`src/rtl/uart_rx_8n1.sv`:
```
// uart_rx_8n1: 8N1 UART receiver clocked by the system clock, with an internal baud counter.
//
// Ports:
//   hw_clk    in   system clock (12 MHz nominal)
//   rst_n     in   asynchronous active-low reset
//   uartrx    in   serial input, asynchronous to hw_clk, idles high
//   rx_data   out  last good byte, held until the next good frame
//   rx_valid  out  one-cycle pulse when rx_data has just been updated
//   frame_err out  one-cycle pulse when a stop bit is sampled low
//   rx_busy   out  high whenever the receiver is not idle
//
// Parameter CLKS_PER_BIT: hw_clk cycles per bit (>= 8).
//
// Optional feature macro UART_RX_MAJORITY_EN: every sample becomes a 2-of-3 vote of the
// synchronised line around the sample point; decisions (and outputs) land one cycle later.
module uart_rx_8n1 #(
    parameter int unsigned CLKS_PER_BIT = 1250
) (
    input  logic       hw_clk,
    input  logic       rst_n,
    input  logic       uartrx,
    output logic [7:0] rx_data,
    output logic       rx_valid,
    output logic       frame_err,
    output logic       rx_busy
);

    localparam int unsigned CntW = $clog2(CLKS_PER_BIT);

`ifdef UART_RX_MAJORITY_EN
    // Start decision moves one cycle past the centre so the vote can see the +1 sample. Every
    // later bit is counted from that decision, so data/stop decisions stay at CLKS_PER_BIT-1
    // while their vote window is centred on CLKS_PER_BIT-2.
    localparam logic [CntW-1:0] StartCnt = CntW'(CLKS_PER_BIT / 2);
`else
    localparam logic [CntW-1:0] StartCnt = CntW'(CLKS_PER_BIT / 2 - 1);
`endif
    localparam logic [CntW-1:0] BitCnt = CntW'(CLKS_PER_BIT - 1);

    typedef enum logic [2:0] {
        StIdle,
        StStart,
        StData,
        StStop,
        StBreak
    } state_e;

    logic [1:0]      sync_q;
    logic            rx_s;
    logic            sample;
    state_e          state_q;
    logic [CntW-1:0] cnt_q;
    logic [2:0]      idx_q;
    logic [7:0]      sh_q;
    logic [7:0]      rx_data_q;
    logic            rx_valid_q;
    logic            frame_err_q;

    // Two-flop synchroniser; resets to the idle (high) line level.
    always_ff @(posedge hw_clk or negedge rst_n) begin
        if (!rst_n) begin
            sync_q <= 2'b11;
        end else begin
            sync_q <= {sync_q[0], uartrx};
        end
    end

    assign rx_s = sync_q[1];

`ifdef UART_RX_MAJORITY_EN
    // hist_q[0] is rx_s one cycle ago, hist_q[1] two cycles ago.
    logic [1:0] hist_q;

    always_ff @(posedge hw_clk or negedge rst_n) begin
        if (!rst_n) begin
            hist_q <= 2'b11;
        end else begin
            hist_q <= {hist_q[0], rx_s};
        end
    end

    assign sample = (hist_q[1] & hist_q[0]) | (hist_q[1] & rx_s) | (hist_q[0] & rx_s);
`else
    assign sample = rx_s;
`endif

    always_ff @(posedge hw_clk or negedge rst_n) begin
        if (!rst_n) begin
            state_q     <= StIdle;
            cnt_q       <= '0;
            idx_q       <= '0;
            sh_q        <= '0;
            rx_data_q   <= '0;
            rx_valid_q  <= 1'b0;
            frame_err_q <= 1'b0;
        end else begin
            rx_valid_q  <= 1'b0;
            frame_err_q <= 1'b0;
            unique case (state_q)
                StIdle: begin
                    cnt_q <= '0;
                    if (!rx_s) begin
                        state_q <= StStart;
                    end
                end
                StStart: begin
                    if (cnt_q == StartCnt) begin
                        cnt_q <= '0;
                        idx_q <= '0;
                        // A high centre means the falling edge was a glitch.
                        state_q <= sample ? StIdle : StData;
                    end else begin
                        cnt_q <= cnt_q + CntW'(1);
                    end
                end
                StData: begin
                    if (cnt_q == BitCnt) begin
                        cnt_q <= '0;
                        sh_q  <= {sample, sh_q[7:1]};
                        if (idx_q == 3'd7) begin
                            state_q <= StStop;
                        end else begin
                            idx_q <= idx_q + 3'd1;
                        end
                    end else begin
                        cnt_q <= cnt_q + CntW'(1);
                    end
                end
                StStop: begin
                    if (cnt_q == BitCnt) begin
                        cnt_q <= '0;
                        if (sample) begin
                            rx_data_q  <= sh_q;
                            rx_valid_q <= 1'b1;
                            state_q    <= StIdle;
                        end else begin
                            frame_err_q <= 1'b1;
                            state_q     <= StBreak;
                        end
                    end else begin
                        cnt_q <= cnt_q + CntW'(1);
                    end
                end
                StBreak: begin
                    // Hold here while the line stays low so a break yields one error only.
                    cnt_q <= '0;
                    if (rx_s) begin
                        state_q <= StIdle;
                    end
                end
                default: begin
                    cnt_q   <= '0;
                    state_q <= StIdle;
                end
            endcase
        end
    end

    assign rx_data   = rx_data_q;
    assign rx_valid  = rx_valid_q;
    assign frame_err = frame_err_q;
    assign rx_busy   = (state_q != StIdle);

endmodule

```
`config.mk`:
```
export PLATFORM = ihp-sg13g2
export DESIGN_NAME = uart_rx_8n1
export DESIGN_NICKNAME = d
export VERILOG_FILES = /design/src/rtl/uart_rx_8n1.sv
export SDC_FILE = /design/constraint.sdc
export NUM_CORES = 1
export LEC_CHECK = 0
export CORE_UTILIZATION = 30
export CTS_CLUSTER_SIZE = 6
export DETAILED_ROUTE_END_ITERATION = 16
export DONT_BUFFER_PORTS = 1
export PLACE_DENSITY = 0.57
export REMOVE_ABC_BUFFERS = 1
export SLEW_MARGIN = 40
export SYNTH_ARGS = -nofsm -noshare
export SYNTH_HDL_FRONTEND = slang
export SYNTH_SLANG_ARGS = --single-unit
export TNS_END_PERCENT = 1
```
`constraint.sdc`:
```
create_clock -name hw_clk -period 2.5 [get_ports hw_clk]
set_input_delay 0.5 -clock hw_clk [delete_from_list [all_inputs] [get_ports hw_clk]]
set_output_delay 0.5 -clock hw_clk [all_outputs]
set_load 0.03 [all_outputs]
```
* Word-level counts from Yosys, hierarchy flattened
Cells that the tools add are included.
W data, S select, Z words.
** Operators by class
- Magnitude comparators :: 0
- Shifts and indexed selects :: 0
- Muxes and demuxes :: 22
- Reduce and logical (&&, ||, !) cells :: 8
- Add/sub/neg operators :: 2
- Bitwise gates (word level) :: 0
- Equal/unequal tests :: 14
- Multipliers :: 0
- Div/mod/pow operators :: 0
** Operators by type and width (number)
- $mux W3 :: 10
- $mux W11 :: 2
- $pmux W11 S2 :: 1
- $pmux W3 S5 :: 1
- $ne A2 B2 Y1 const B :: 7
- $add A11 B1 Y11 const B :: 1
- $eq A11 B10 Y1 const B :: 1
- $eq A11 B11 Y1 const B :: 1
- $eq A3 B2 Y1 const B :: 2
- $eq A3 B3 Y1 const B :: 2
- $mux W1 :: 6
- $pmux W3 S2 :: 1
- $reduce_and A6 Y1 :: 1
- $reduce_and A4 Y1 :: 1
- $add A3 B1 Y3 const B :: 1
- $eq A3 B1 Y1 const B :: 1
- $logic_not A3 Y1 :: 1
- $reduce_and A3 Y1 :: 1
- $reduce_bool A3 Y1 :: 1
- $mux W2 :: 1
- $reduce_and A2 Y1 :: 1
- $reduce_bool A2 Y1 :: 1
- $reduce_or A2 Y1 :: 1
** Storage, ports and cells
- Bits in latches :: 0
- Bits in writable memories :: 0
- ROM bits :: 0
- Bits in registers :: 37
- Bits of input ports :: 3
- Word-level logic and storage cells :: 54
- Output and inout port bits :: 11
- Memories :: 0

* Longest topological paths before layout
Gate-level depths: netlist of run 1.
- Depth after elaboration :: 4
- Mapped depth :: 6
- Depth with buffers taken out :: 4

* Least setup slack after synthesis of run 1
No wires, ideal clock.
- Path kind :: register to register
- Start :: reg cnt_q[2]
- End :: reg rx_data_q[0], in the netlist rx_data[0]
- Stages on the path, launching flop included :: 6
- Setup slack :: 1313 ps
- Clock period less this slack :: 1187 ps
- Arrival :: 1068 ps
- Buffers on the path :: 1
- Data required time :: 2381 ps
- Library setup time :: 119 ps
- Path through :: dfrbpq_1 -> or4_2 -> nor4_2 -> nand3_1 -> buf_4 -> mux2_1
** Between the ends
- Longest elaborated chain between the ends :: 2
** Ends and longest elaborated chain
- start, declared :: RTL line 52 : logic [CntW-1:0] cnt_q;
- start signal, assigned :: RTL line 113 : cnt_q <= cnt_q + CntW'(1);
- start signal, assigned :: RTL line 126 : cnt_q <= cnt_q + CntW'(1);
- start signal, assigned :: RTL line 141 : cnt_q <= cnt_q + CntW'(1);
- $eq A11 B11 Y1 :: RTL line 130 : if (cnt_q == BitCnt) begin
- $reduce_and A3 Y1 (no line)
- end signal, assigned :: RTL line 133 : rx_data_q <= sh_q;
- end, declared :: RTL line 55 : logic [7:0] rx_data_q;
Every way passes these cells.
A chain may end at the register's enable or synchronous reset.

* Worst setup path in the final report of run 1
- Start :: reg cnt_q[2]
- End :: reg rx_data_q[1], in the netlist rx_data[1]
The elaborated chain is that of the path after synthesis.

==> metrics.cfg, run 1 <==
[timing]
fmax_mhz=636
drv_fanout=0
finClkSkew_ps=8.12
rsz0062_at_grt=false
hold_viol=0
min_period_over_period=0.629
setup_viol=0
tns_ps=0
layout_min_cycle_time_ps=1570
relSlewSlack=0.777
final_max_slew_viol_count=0
tightest_slew_ps=558

[synth]
syn_area_um2=3100
syn_avg_cell_area_um2=20.4
yosysTopAreaCellShare=0.584
synth_common_cells=dfrbpq_1 (37), mux2_1 (16), nor2_1 (14)
synth_cells=152
synthTopCellsByArea=dfrbpq_1 (58%), mux2_1 (9.4%), xor2_1 (3.7%), nor2_1 (3.3%), nand2_1 (2.3%)
synthesis.yosys.warnings=1
synth_flop_cell=dfrbpq_1
ys_seq_area_frac=0.584
yosysMostFrequentCell=dfrbpq_1
yosys.area.top_type=dfrbpq_1
synth.distinct_cells=32
ys_ff_latch=37

[global_routing]
gr-usage-all-layers=0.0376
grt_pass1_wl_um=7470
overflow=0
antenna_found_initial=0
grt_max_degree=38
grt_pass1_vias=1166

[clock_network]
numCtsBuffers=9
cts_tree=built
insertion_delay_ps=230
cts_resized=0
clkTransAtPathRegs_ps=40
hold_buffers=0
cts_max_level=3
clock_sinks=37
postCtsSetupRepairBufs=0
root_buffer=buf_4
clockBufferDepth=2

[placement]
post-dp-hpwl_um=3310
gp_congestion=0.443
port_buffers=0

[worst_setup_path]
end_kind=register
cp.required_ps=2610
worstPathArrival_ps=1680
critPathKind=reg2reg
rrSetupSlack_ps=930
cp_max_fo=8
start_kind=register

[detailed_routing]
num_vias=1120
wl_per_cell_um=28.7
drt-initial-drc-count=94
final_antenna_net_count=0
vias_per_cell=6.91
drcViolationCount=0
first_pass_iters=4
wirelength_um=4640

[finish]
nets=164
area_growth_pct=4.04
diodes=0
final_util=0.324
drive_above_1_share=0.0864

[die]
tap_cells=0
dieArea_um2=18700
die_height_um=137
core-area_um2=9950
start_util=0.312
row_count=26
die_x_um=137
pin_count=14

[worst_hold_path]
hold_path_class=reg2reg

[pwr]
irDropWorstVdd_uv=1950
power.density_nw_per_um2=394
leakagePower_uw=0.433

[status]
status=finished clean

[run]
cap_violations=0

-- flip-flops by register name, summed over array words and instances (netlist names) --
signal     cells
cnt_q         11
frame_err      1
idx_q          3
rx_data        8
rx_valid       1
sh_q           8
state_q        3
sync_q         2
-- final cells by class --
cell class              count  area [um^2]
inverters                   6         32.7
repair buffers              1         7.26
multi-input cells         106         1230
clock buffers               9          131
clock inverters             3         16.3
fillers                   641         6730
flip-flops and latches     37         1810
-- power breakdown --
part | switching, uW | internal (uW) | total (uW)
registers | 42.5 | 871 | 913
logic | 41.3 | 47.4 | 88.6
clock network | 133 | 135 | 269
total | 217 | 1050 | 1270
-- routing by layer --
layer,track usage,routed length [um]
Metal2,0.0971,2390
Metal3,0.0578,2120
Metal4,0,131
Metal5,0,0
-- worst max-delay path, stage by stage (launching register included) --
cell and delay, ps:
dfrbpq_1 210, or4_2 300, nor4_2 290, nand3_1 440, mux2_1 210
-- worst paths after layout --
check,startpoint,to,cells after the start
min in group asynchronous,rst_n,cnt_q[10],0
max in group asynchronous,rst_n,rx_data[4],0
max reg2reg,cnt_q[2],rx_data[1],4
min reg2reg,sync_q[0],sync_q[1],0
max,cnt_q[2],rx_data[1],4
min,sync_q[0],sync_q[1],0
-- placed cells by master (no fill, tap or decap), drive strengths merged --
cell / Yosys / routed
and2: 1 / 1
nand3b: 2 / 2
a21oi: 2 / 2
xnor2: 2 / 2
nand4: 3 / 3
a21o: 2 / 2
nand3: 5 / 5
or4: 3 / 3
xor2: 8 / 8
o21ai: 5 / 5
nor2: 14 / 14
and3: 1 / 1
nor4: 5 / 5
and4: 3 / 3
nor3: 2 / 2
inv: 6 / 9
dfrbpq: 37 / 37
mux2: 16 / 16
nand2: 11 / 11
a221oi: 4 / 4
buf: 3 / 10
or2: 5 / 5
a22oi: 1 / 1
or3: 1 / 1
nor2b: 2 / 2
nand2b: 8 / 8
-- cell families (layout without fill, tap and decap cells) --
group                     after synthesis  in the layout  share of synthesized area
and+or+nand+nor                        66             66                      0.205
buffers and inverters                   9             19                     0.0199
DFF                                    37             37                      0.584
muxes                                  16             16                     0.0936
xor gates and xnor gates               10             10                     0.0468
AOI/OAI and AO/OA                      14             14                     0.0509
-- stage by stage --
step                cell area, um^2  setup WS (ps)  std cells  total power [uW]  hold WS [ps]
detailed placement             3080            925        150              1010           192
global placement               3080            983        150              1000           186
global route                   3230            790        162              1320           209
finish                         3230            929        162              1270           201
floorplan                      3070           1100        149               985           184
CTS                            3230            905        162              1280           203
(Power assumes the default switching activity.)
==> run 2: changes to the inputs <==
- PLACE_DENSITY: 0.57 -> 0.59
- clock period: 2.5 -> 1.4 ns (I/O delays scaled with it)
==> metrics.cfg, run 2 (synthesized netlist as in run 1, its figures left out) <==
[finish]
num-fill-cells=638  ; was 641
area_growth_pct=5.26  ; was 4.04%
largest_reg_flops=11  ; unchanged
drive_above_1_share=0.0898  ; was 0.0864
final_common_cell=dfrbpq_1  ; unchanged
layout_common_cells=dfrbpq_1 (37), mux2_1 (16), nor2_1 (14)  ; unchanged
regMostFlops=cnt_q  ; unchanged
nets=169  ; was 164
diodes=0  ; unchanged

[worst_setup_path]
worstPathArrival_ps=1360  ; was 1680 ps
cpMaxStageDelayCell=or4_2  ; was nand3_1
critPathLaunch=cnt_q[2]  ; unchanged
cp.required_ps=1500  ; was 2610 ps
cp_cell_sequence=or4_2, nor4_2, nand3_1, buf_2, mux2_1  ; was or4_2, nor4_2, nand3_1, mux2_1
slowest_delay_ps=290  ; was 440 ps
cp_max_fo=8  ; unchanged
critPathKind=reg2reg  ; unchanged
start_kind=register  ; unchanged
end_kind=register  ; unchanged
rr_startpoint=cnt_q[2]  ; unchanged

[clock_network]
postCtsSetupRepairBufs=0  ; unchanged
clkTransAtPathRegs_ps=40  ; about the same
clockBufferDepth=2  ; unchanged
cts_resized=0  ; unchanged
clock_sinks=37  ; unchanged
hold_buffers=0  ; unchanged
numCtsBuffers=9  ; unchanged
root_buffer=buf_4  ; unchanged
cts_tree=built  ; unchanged
insertion_delay_ps=220  ; was 230 ps
cts_max_level=3  ; unchanged

[placement]
post-dp-hpwl_um=3020  ; was 3310 um
gp_congestion=0.446  ; was 0.443
port_buffers=0  ; unchanged

[global_routing]
busiest_layer=Metal2  ; unchanged
use_metal2=0.0809  ; was 0.0971
use_metal3=0.0598  ; was 0.0578
grt_pass1_vias=1140  ; was 1166
grt_max_degree=38  ; unchanged
antenna_found_initial=0  ; unchanged
gr-usage-all-layers=0.0346  ; was 0.0376
grt_pass1_wl_um=7070  ; was 7470 um
overflow=0  ; unchanged
grtUsagemetal4=0  ; unchanged

[timing]
tightest_slew_ps=304  ; was 558 ps
fmax_mhz=793  ; was 636 MHz
tns_ps=0  ; unchanged
finClkSkew_ps=4.70  ; was 8.12 ps
whs_ps=108  ; was 201 ps
final_max_slew_viol_count=0  ; unchanged
hold_viol=0  ; unchanged
drv_fanout=0  ; unchanged
rsz0062_at_grt=false  ; unchanged
relSlewSlack=0.879  ; was 0.777
setup_viol=0  ; unchanged
layout_min_cycle_time_ps=1260  ; was 1570 ps
min_period_over_period=0.901  ; was 0.629

[run]
cap_violations=0  ; unchanged

[worst_hold_path]
hold_path_class=in2reg  ; was reg2reg
hp-start=uartrx  ; was sync_q[0]

[die]
start_util=0.312  ; unchanged
die_height_um=137  ; unchanged
pin_count=14  ; unchanged
die_x_um=137  ; unchanged
core-area_um2=9950  ; unchanged
dieArea_um2=18700  ; unchanged
row_count=26  ; unchanged
tap_cells=0  ; unchanged

[detailed_routing]
first_pass_iters=4  ; unchanged
num_vias=1084  ; was 1120
wl_metal4_um=47  ; was 131 um
wirelength_um=4250  ; was 4640 um
drt-metal2-wl_um=2130  ; was 2390 um
drt-initial-drc-count=64  ; was 94
drcViolationCount=0  ; unchanged
wl_metal3_um=2070  ; was 2120 um
wl_per_cell_um=25.4  ; was 28.7 um
vias_per_cell=6.49  ; was 6.91
final_antenna_net_count=0  ; unchanged

[pwr]
power_uw=2270  ; was 1270 uW
leakagePower_uw=0.433  ; about the same
irDropWorstVdd_uv=5340  ; was 1950 uV
power.density_nw_per_um2=694  ; was 394 nW/um^2

[status]
status=finished clean  ; unchanged

run 2: final cells by class:
cell class                      count  area (um^2)  share of cell area
Multi-Input combinational cell    106         1230               0.376
Inverter                            6         32.7              0.0100
Clock buffer                        9          131              0.0400
Sequential cell                    37         1810               0.555
Clock inverter                      3         16.3             0.00500
Timing Repair Buffer                6         45.4              0.0139
run 2: critical path, delay by kind of cell, from the launching register on:
| family | cells | cell delay (ps) |
|---|---|---|
| flip-flops | 1 | 200 |
| AND/OR/NAND/NOR | 3 | 630 |
| buffers and inverters | 1 | 160 |
| multiplexers | 1 | 150 |
run 2: power breakdown:
part	switching, uW	internal [uW]
registers	57.7	1550
logic	90.1	89.8
clock network	233	242
run 2: per-stage QoR:
step                      worst slack, ps  area, um^2  std cells   util
after floorplan                      2.45        3070        149      -
after global placement                175        3120        155  0.313
after detailed placement              158        3120        155  0.313
after CTS                             144        3270        167  0.328
after global routing                 48.8        3270        167  0.328
final                                 139        3270        167  0.328
run 2: metal layers:
layer	vias to the layer above	part of all wire
Metal1	597	-
Metal3	5	0.49
Metal2	482	0.50
Metal5	-	0
Metal4	0	0.011
run 2: final timing paths:
path | to | cells past startpoint | slack [ps]
max | rx_data[4] | 5 | 140
min | sync_q[0] | 1 | 110
max reg2reg | rx_data[4] | 5 | 140
min reg2reg | sync_q[1] | 0 | 200
max in group asynchronous | sync_q[0] | 0 | 1220
min in group asynchronous | frame_err | 0 | 160
==> run 3: changes to the inputs <==
- CELL_PAD_IN_SITES_DETAIL_PLACEMENT: default -> 1
- CELL_PAD_IN_SITES_GLOBAL_PLACEMENT: default -> 1
- PLACE_DENSITY: 0.59 -> 0.66
==> metrics.cfg, run 3 (synthesized netlist as in run 1, its figures left out) <==
[status]
status=finished clean  ; unchanged

[timing]
min_period_over_period=0.904  ; was 0.901
layout_min_cycle_time_ps=1270  ; was 1260 ps
relSlewSlack=0.878  ; was 0.879
setup_slack_ps=134  ; was 139 ps
final_max_slew_viol_count=0  ; unchanged
tightest_slew_ps=305  ; was 304 ps
fmax_mhz=790  ; was 793 MHz
tns_ps=0  ; unchanged
drv_fanout=0  ; unchanged
hold_viol=0  ; unchanged
rsz0062_at_grt=false  ; unchanged
setup_viol=0  ; unchanged
finClkSkew_ps=6.12  ; was 4.70 ps

[pwr]
p_sw_uw=393  ; was 381 uW
p_int_uw=1890  ; about the same
swShare=0.172  ; was 0.168
irDropWorstVdd_uv=2690  ; was 5340 uV
power.density_nw_per_um2=698  ; was 694 nW/um^2
pwr-share-seq=0.709  ; was 0.711
pwr-share-clk=0.211  ; was 0.209
leakagePower_uw=0.416  ; was 0.433 uW
combinationalPowerShare=0.081  ; was 0.079

[worst_setup_path]
timing.rr.end=rx_data[2]  ; was rx_data[4]
cp_max_fo=8  ; unchanged
cp.required_ps=1510  ; was 1500 ps
critPathKind=reg2reg  ; unchanged
rr_startpoint=cnt_q[2]  ; unchanged
start_kind=register  ; unchanged
end_kind=register  ; unchanged
rrSetupSlack_ps=130  ; was 140 ps
worstPathArrival_ps=1370  ; was 1360 ps
r2r_cells=5  ; unchanged

[die]
start_util=0.312  ; unchanged
pin_count=14  ; unchanged
dieArea_um2=18700  ; unchanged
core-area_um2=9950  ; unchanged
die_height_um=137  ; unchanged
die_x_um=137  ; unchanged
tap_cells=0  ; unchanged
row_count=26  ; unchanged

[placement]
gp_congestion=0.439  ; was 0.446
post-dp-hpwl_um=3520  ; was 3020 um
placed_area_um2=3120  ; about the same
placed_cells=155  ; unchanged
port_buffers=0  ; unchanged
post-place-ws_ps=94.0  ; was 158 ps

[finish]
stdcell_area_um2=3270  ; unchanged
largest_reg_flops=11  ; unchanged
layout_common_cells=dfrbpq_1 (37), mux2_1 (16), nor2_1 (14)  ; unchanged
area_growth_pct=5.26  ; unchanged
diodes=0  ; unchanged
num-fill-cells=694  ; was 638
final_common_cell=dfrbpq_1  ; unchanged
nets=169  ; unchanged
regMostFlops=cnt_q  ; unchanged
drive_above_1_share=0.0898  ; unchanged
fin_cells=167  ; unchanged
final_util=0.328  ; unchanged

[global_routing]
gr-usage-all-layers=0.0389  ; was 0.0346
grt_max_degree=38  ; unchanged
grt_pass1_vias=1249  ; was 1140
grt_pass1_wl_um=7750  ; was 7070 um
overflow=0  ; unchanged
antenna_found_initial=0  ; unchanged

[worst_hold_path]
hold_path_end=sync_q[0]  ; unchanged
hp-start=uartrx  ; unchanged
hold_path_class=in2reg  ; unchanged
hold_path_depth=1  ; unchanged

[detailed_routing]
vias_per_cell=6.83  ; was 6.49
drt-initial-drc-count=65  ; was 64
drt-metal2-wl_um=2700  ; was 2130 um
wl_metal3_um=2050  ; was 2070 um
wl_per_cell_um=28.7  ; was 25.4 um
highest_layer=Metal4  ; unchanged
drcViolationCount=0  ; unchanged
final_antenna_net_count=0  ; unchanged
wl_metal4_um=39  ; was 47 um
num_vias=1141  ; was 1084
first_pass_iters=4  ; unchanged
wirelength_um=4790  ; was 4250 um

[run]
cap_violations=0  ; unchanged

[clock_network]
clkTransAtPathRegs_ps=40  ; about the same
numCtsBuffers=9  ; unchanged
hold_buffers=0  ; unchanged
clock_sinks=37  ; unchanged
cts_max_level=3  ; unchanged
cts_tree=built  ; unchanged
root_buffer=buf_4  ; unchanged
clockBufferDepth=2  ; unchanged
insertion_delay_ps=230  ; was 220 ps

## run 3: cell counts in the layout (fill, tap and decap cells not counted)
No cell type changed its count.
## run 3: power by group through the flow
stage | combinational [uW] | clock, uW | sequential (uW)
after floorplan | 133 | 0 | 1630
after global placement | 174 | 0 | 1630
after detailed placement | 184 | 0 | 1630
after CTS | 186 | 501 | 1610
after global routing | 208 | 552 | 1620
final | 183 | 480 | 1610
## run 3: through the flow
stage | hold WS (ps) | total power, uW
after global placement | 187 | 1800
after detailed placement | 189 | 1810
after floorplan | 184 | 1760
after CTS | 96.9 | 2300
after global routing | 78.7 | 2380
final | 107 | 2280
## run 3: timing repair
action / in CTS / in global routing
setup buffers: 0 / 0
gates resized for setup: 0 / 1
endpoints found under the setup margin: 0 / 3
## run 3: routing by layer
metal / up-vias / GRT usage
Metal4: 0 / 0
Metal3: 12 / 0.0575
Metal1: 594 / -
Metal5: - / 0
Metal2: 535 / 0.104
## run 3: cell type report
class	count	area [um^2]	share of cell area
Timing Repair Buffer	6	45.4	0.0139
Clock buffer	9	131	0.0400
Inverter	6	32.7	0.0100
Sequential cell	37	1810	0.555
Clock inverter	3	16.3	0.00500
Multi-Input combinational cell	106	1230	0.376
## run 3: critical path, stage by stage, from the launching register on
cell      delay (ps)
dfrbpq_1         210
or4_2            290
nor4_2           200
nand3_1          130
buf_2            160
mux2_1           150
## run 3: how the worst max path moves through the flow
stage               startpoint          to  slack, ps  cells past startpoint
global route          cnt_q[2]  rx_data[2]         50                      5
CTS                   cnt_q[2]  rx_data[2]         70                      5
detailed placement    cnt_q[2]  rx_data[2]         90                      5
floorplan             cnt_q[2]  rx_data[0]          2                      4
finish                cnt_q[2]  rx_data[2]        130                      5
global placement      cnt_q[2]  rx_data[3]        150                      5
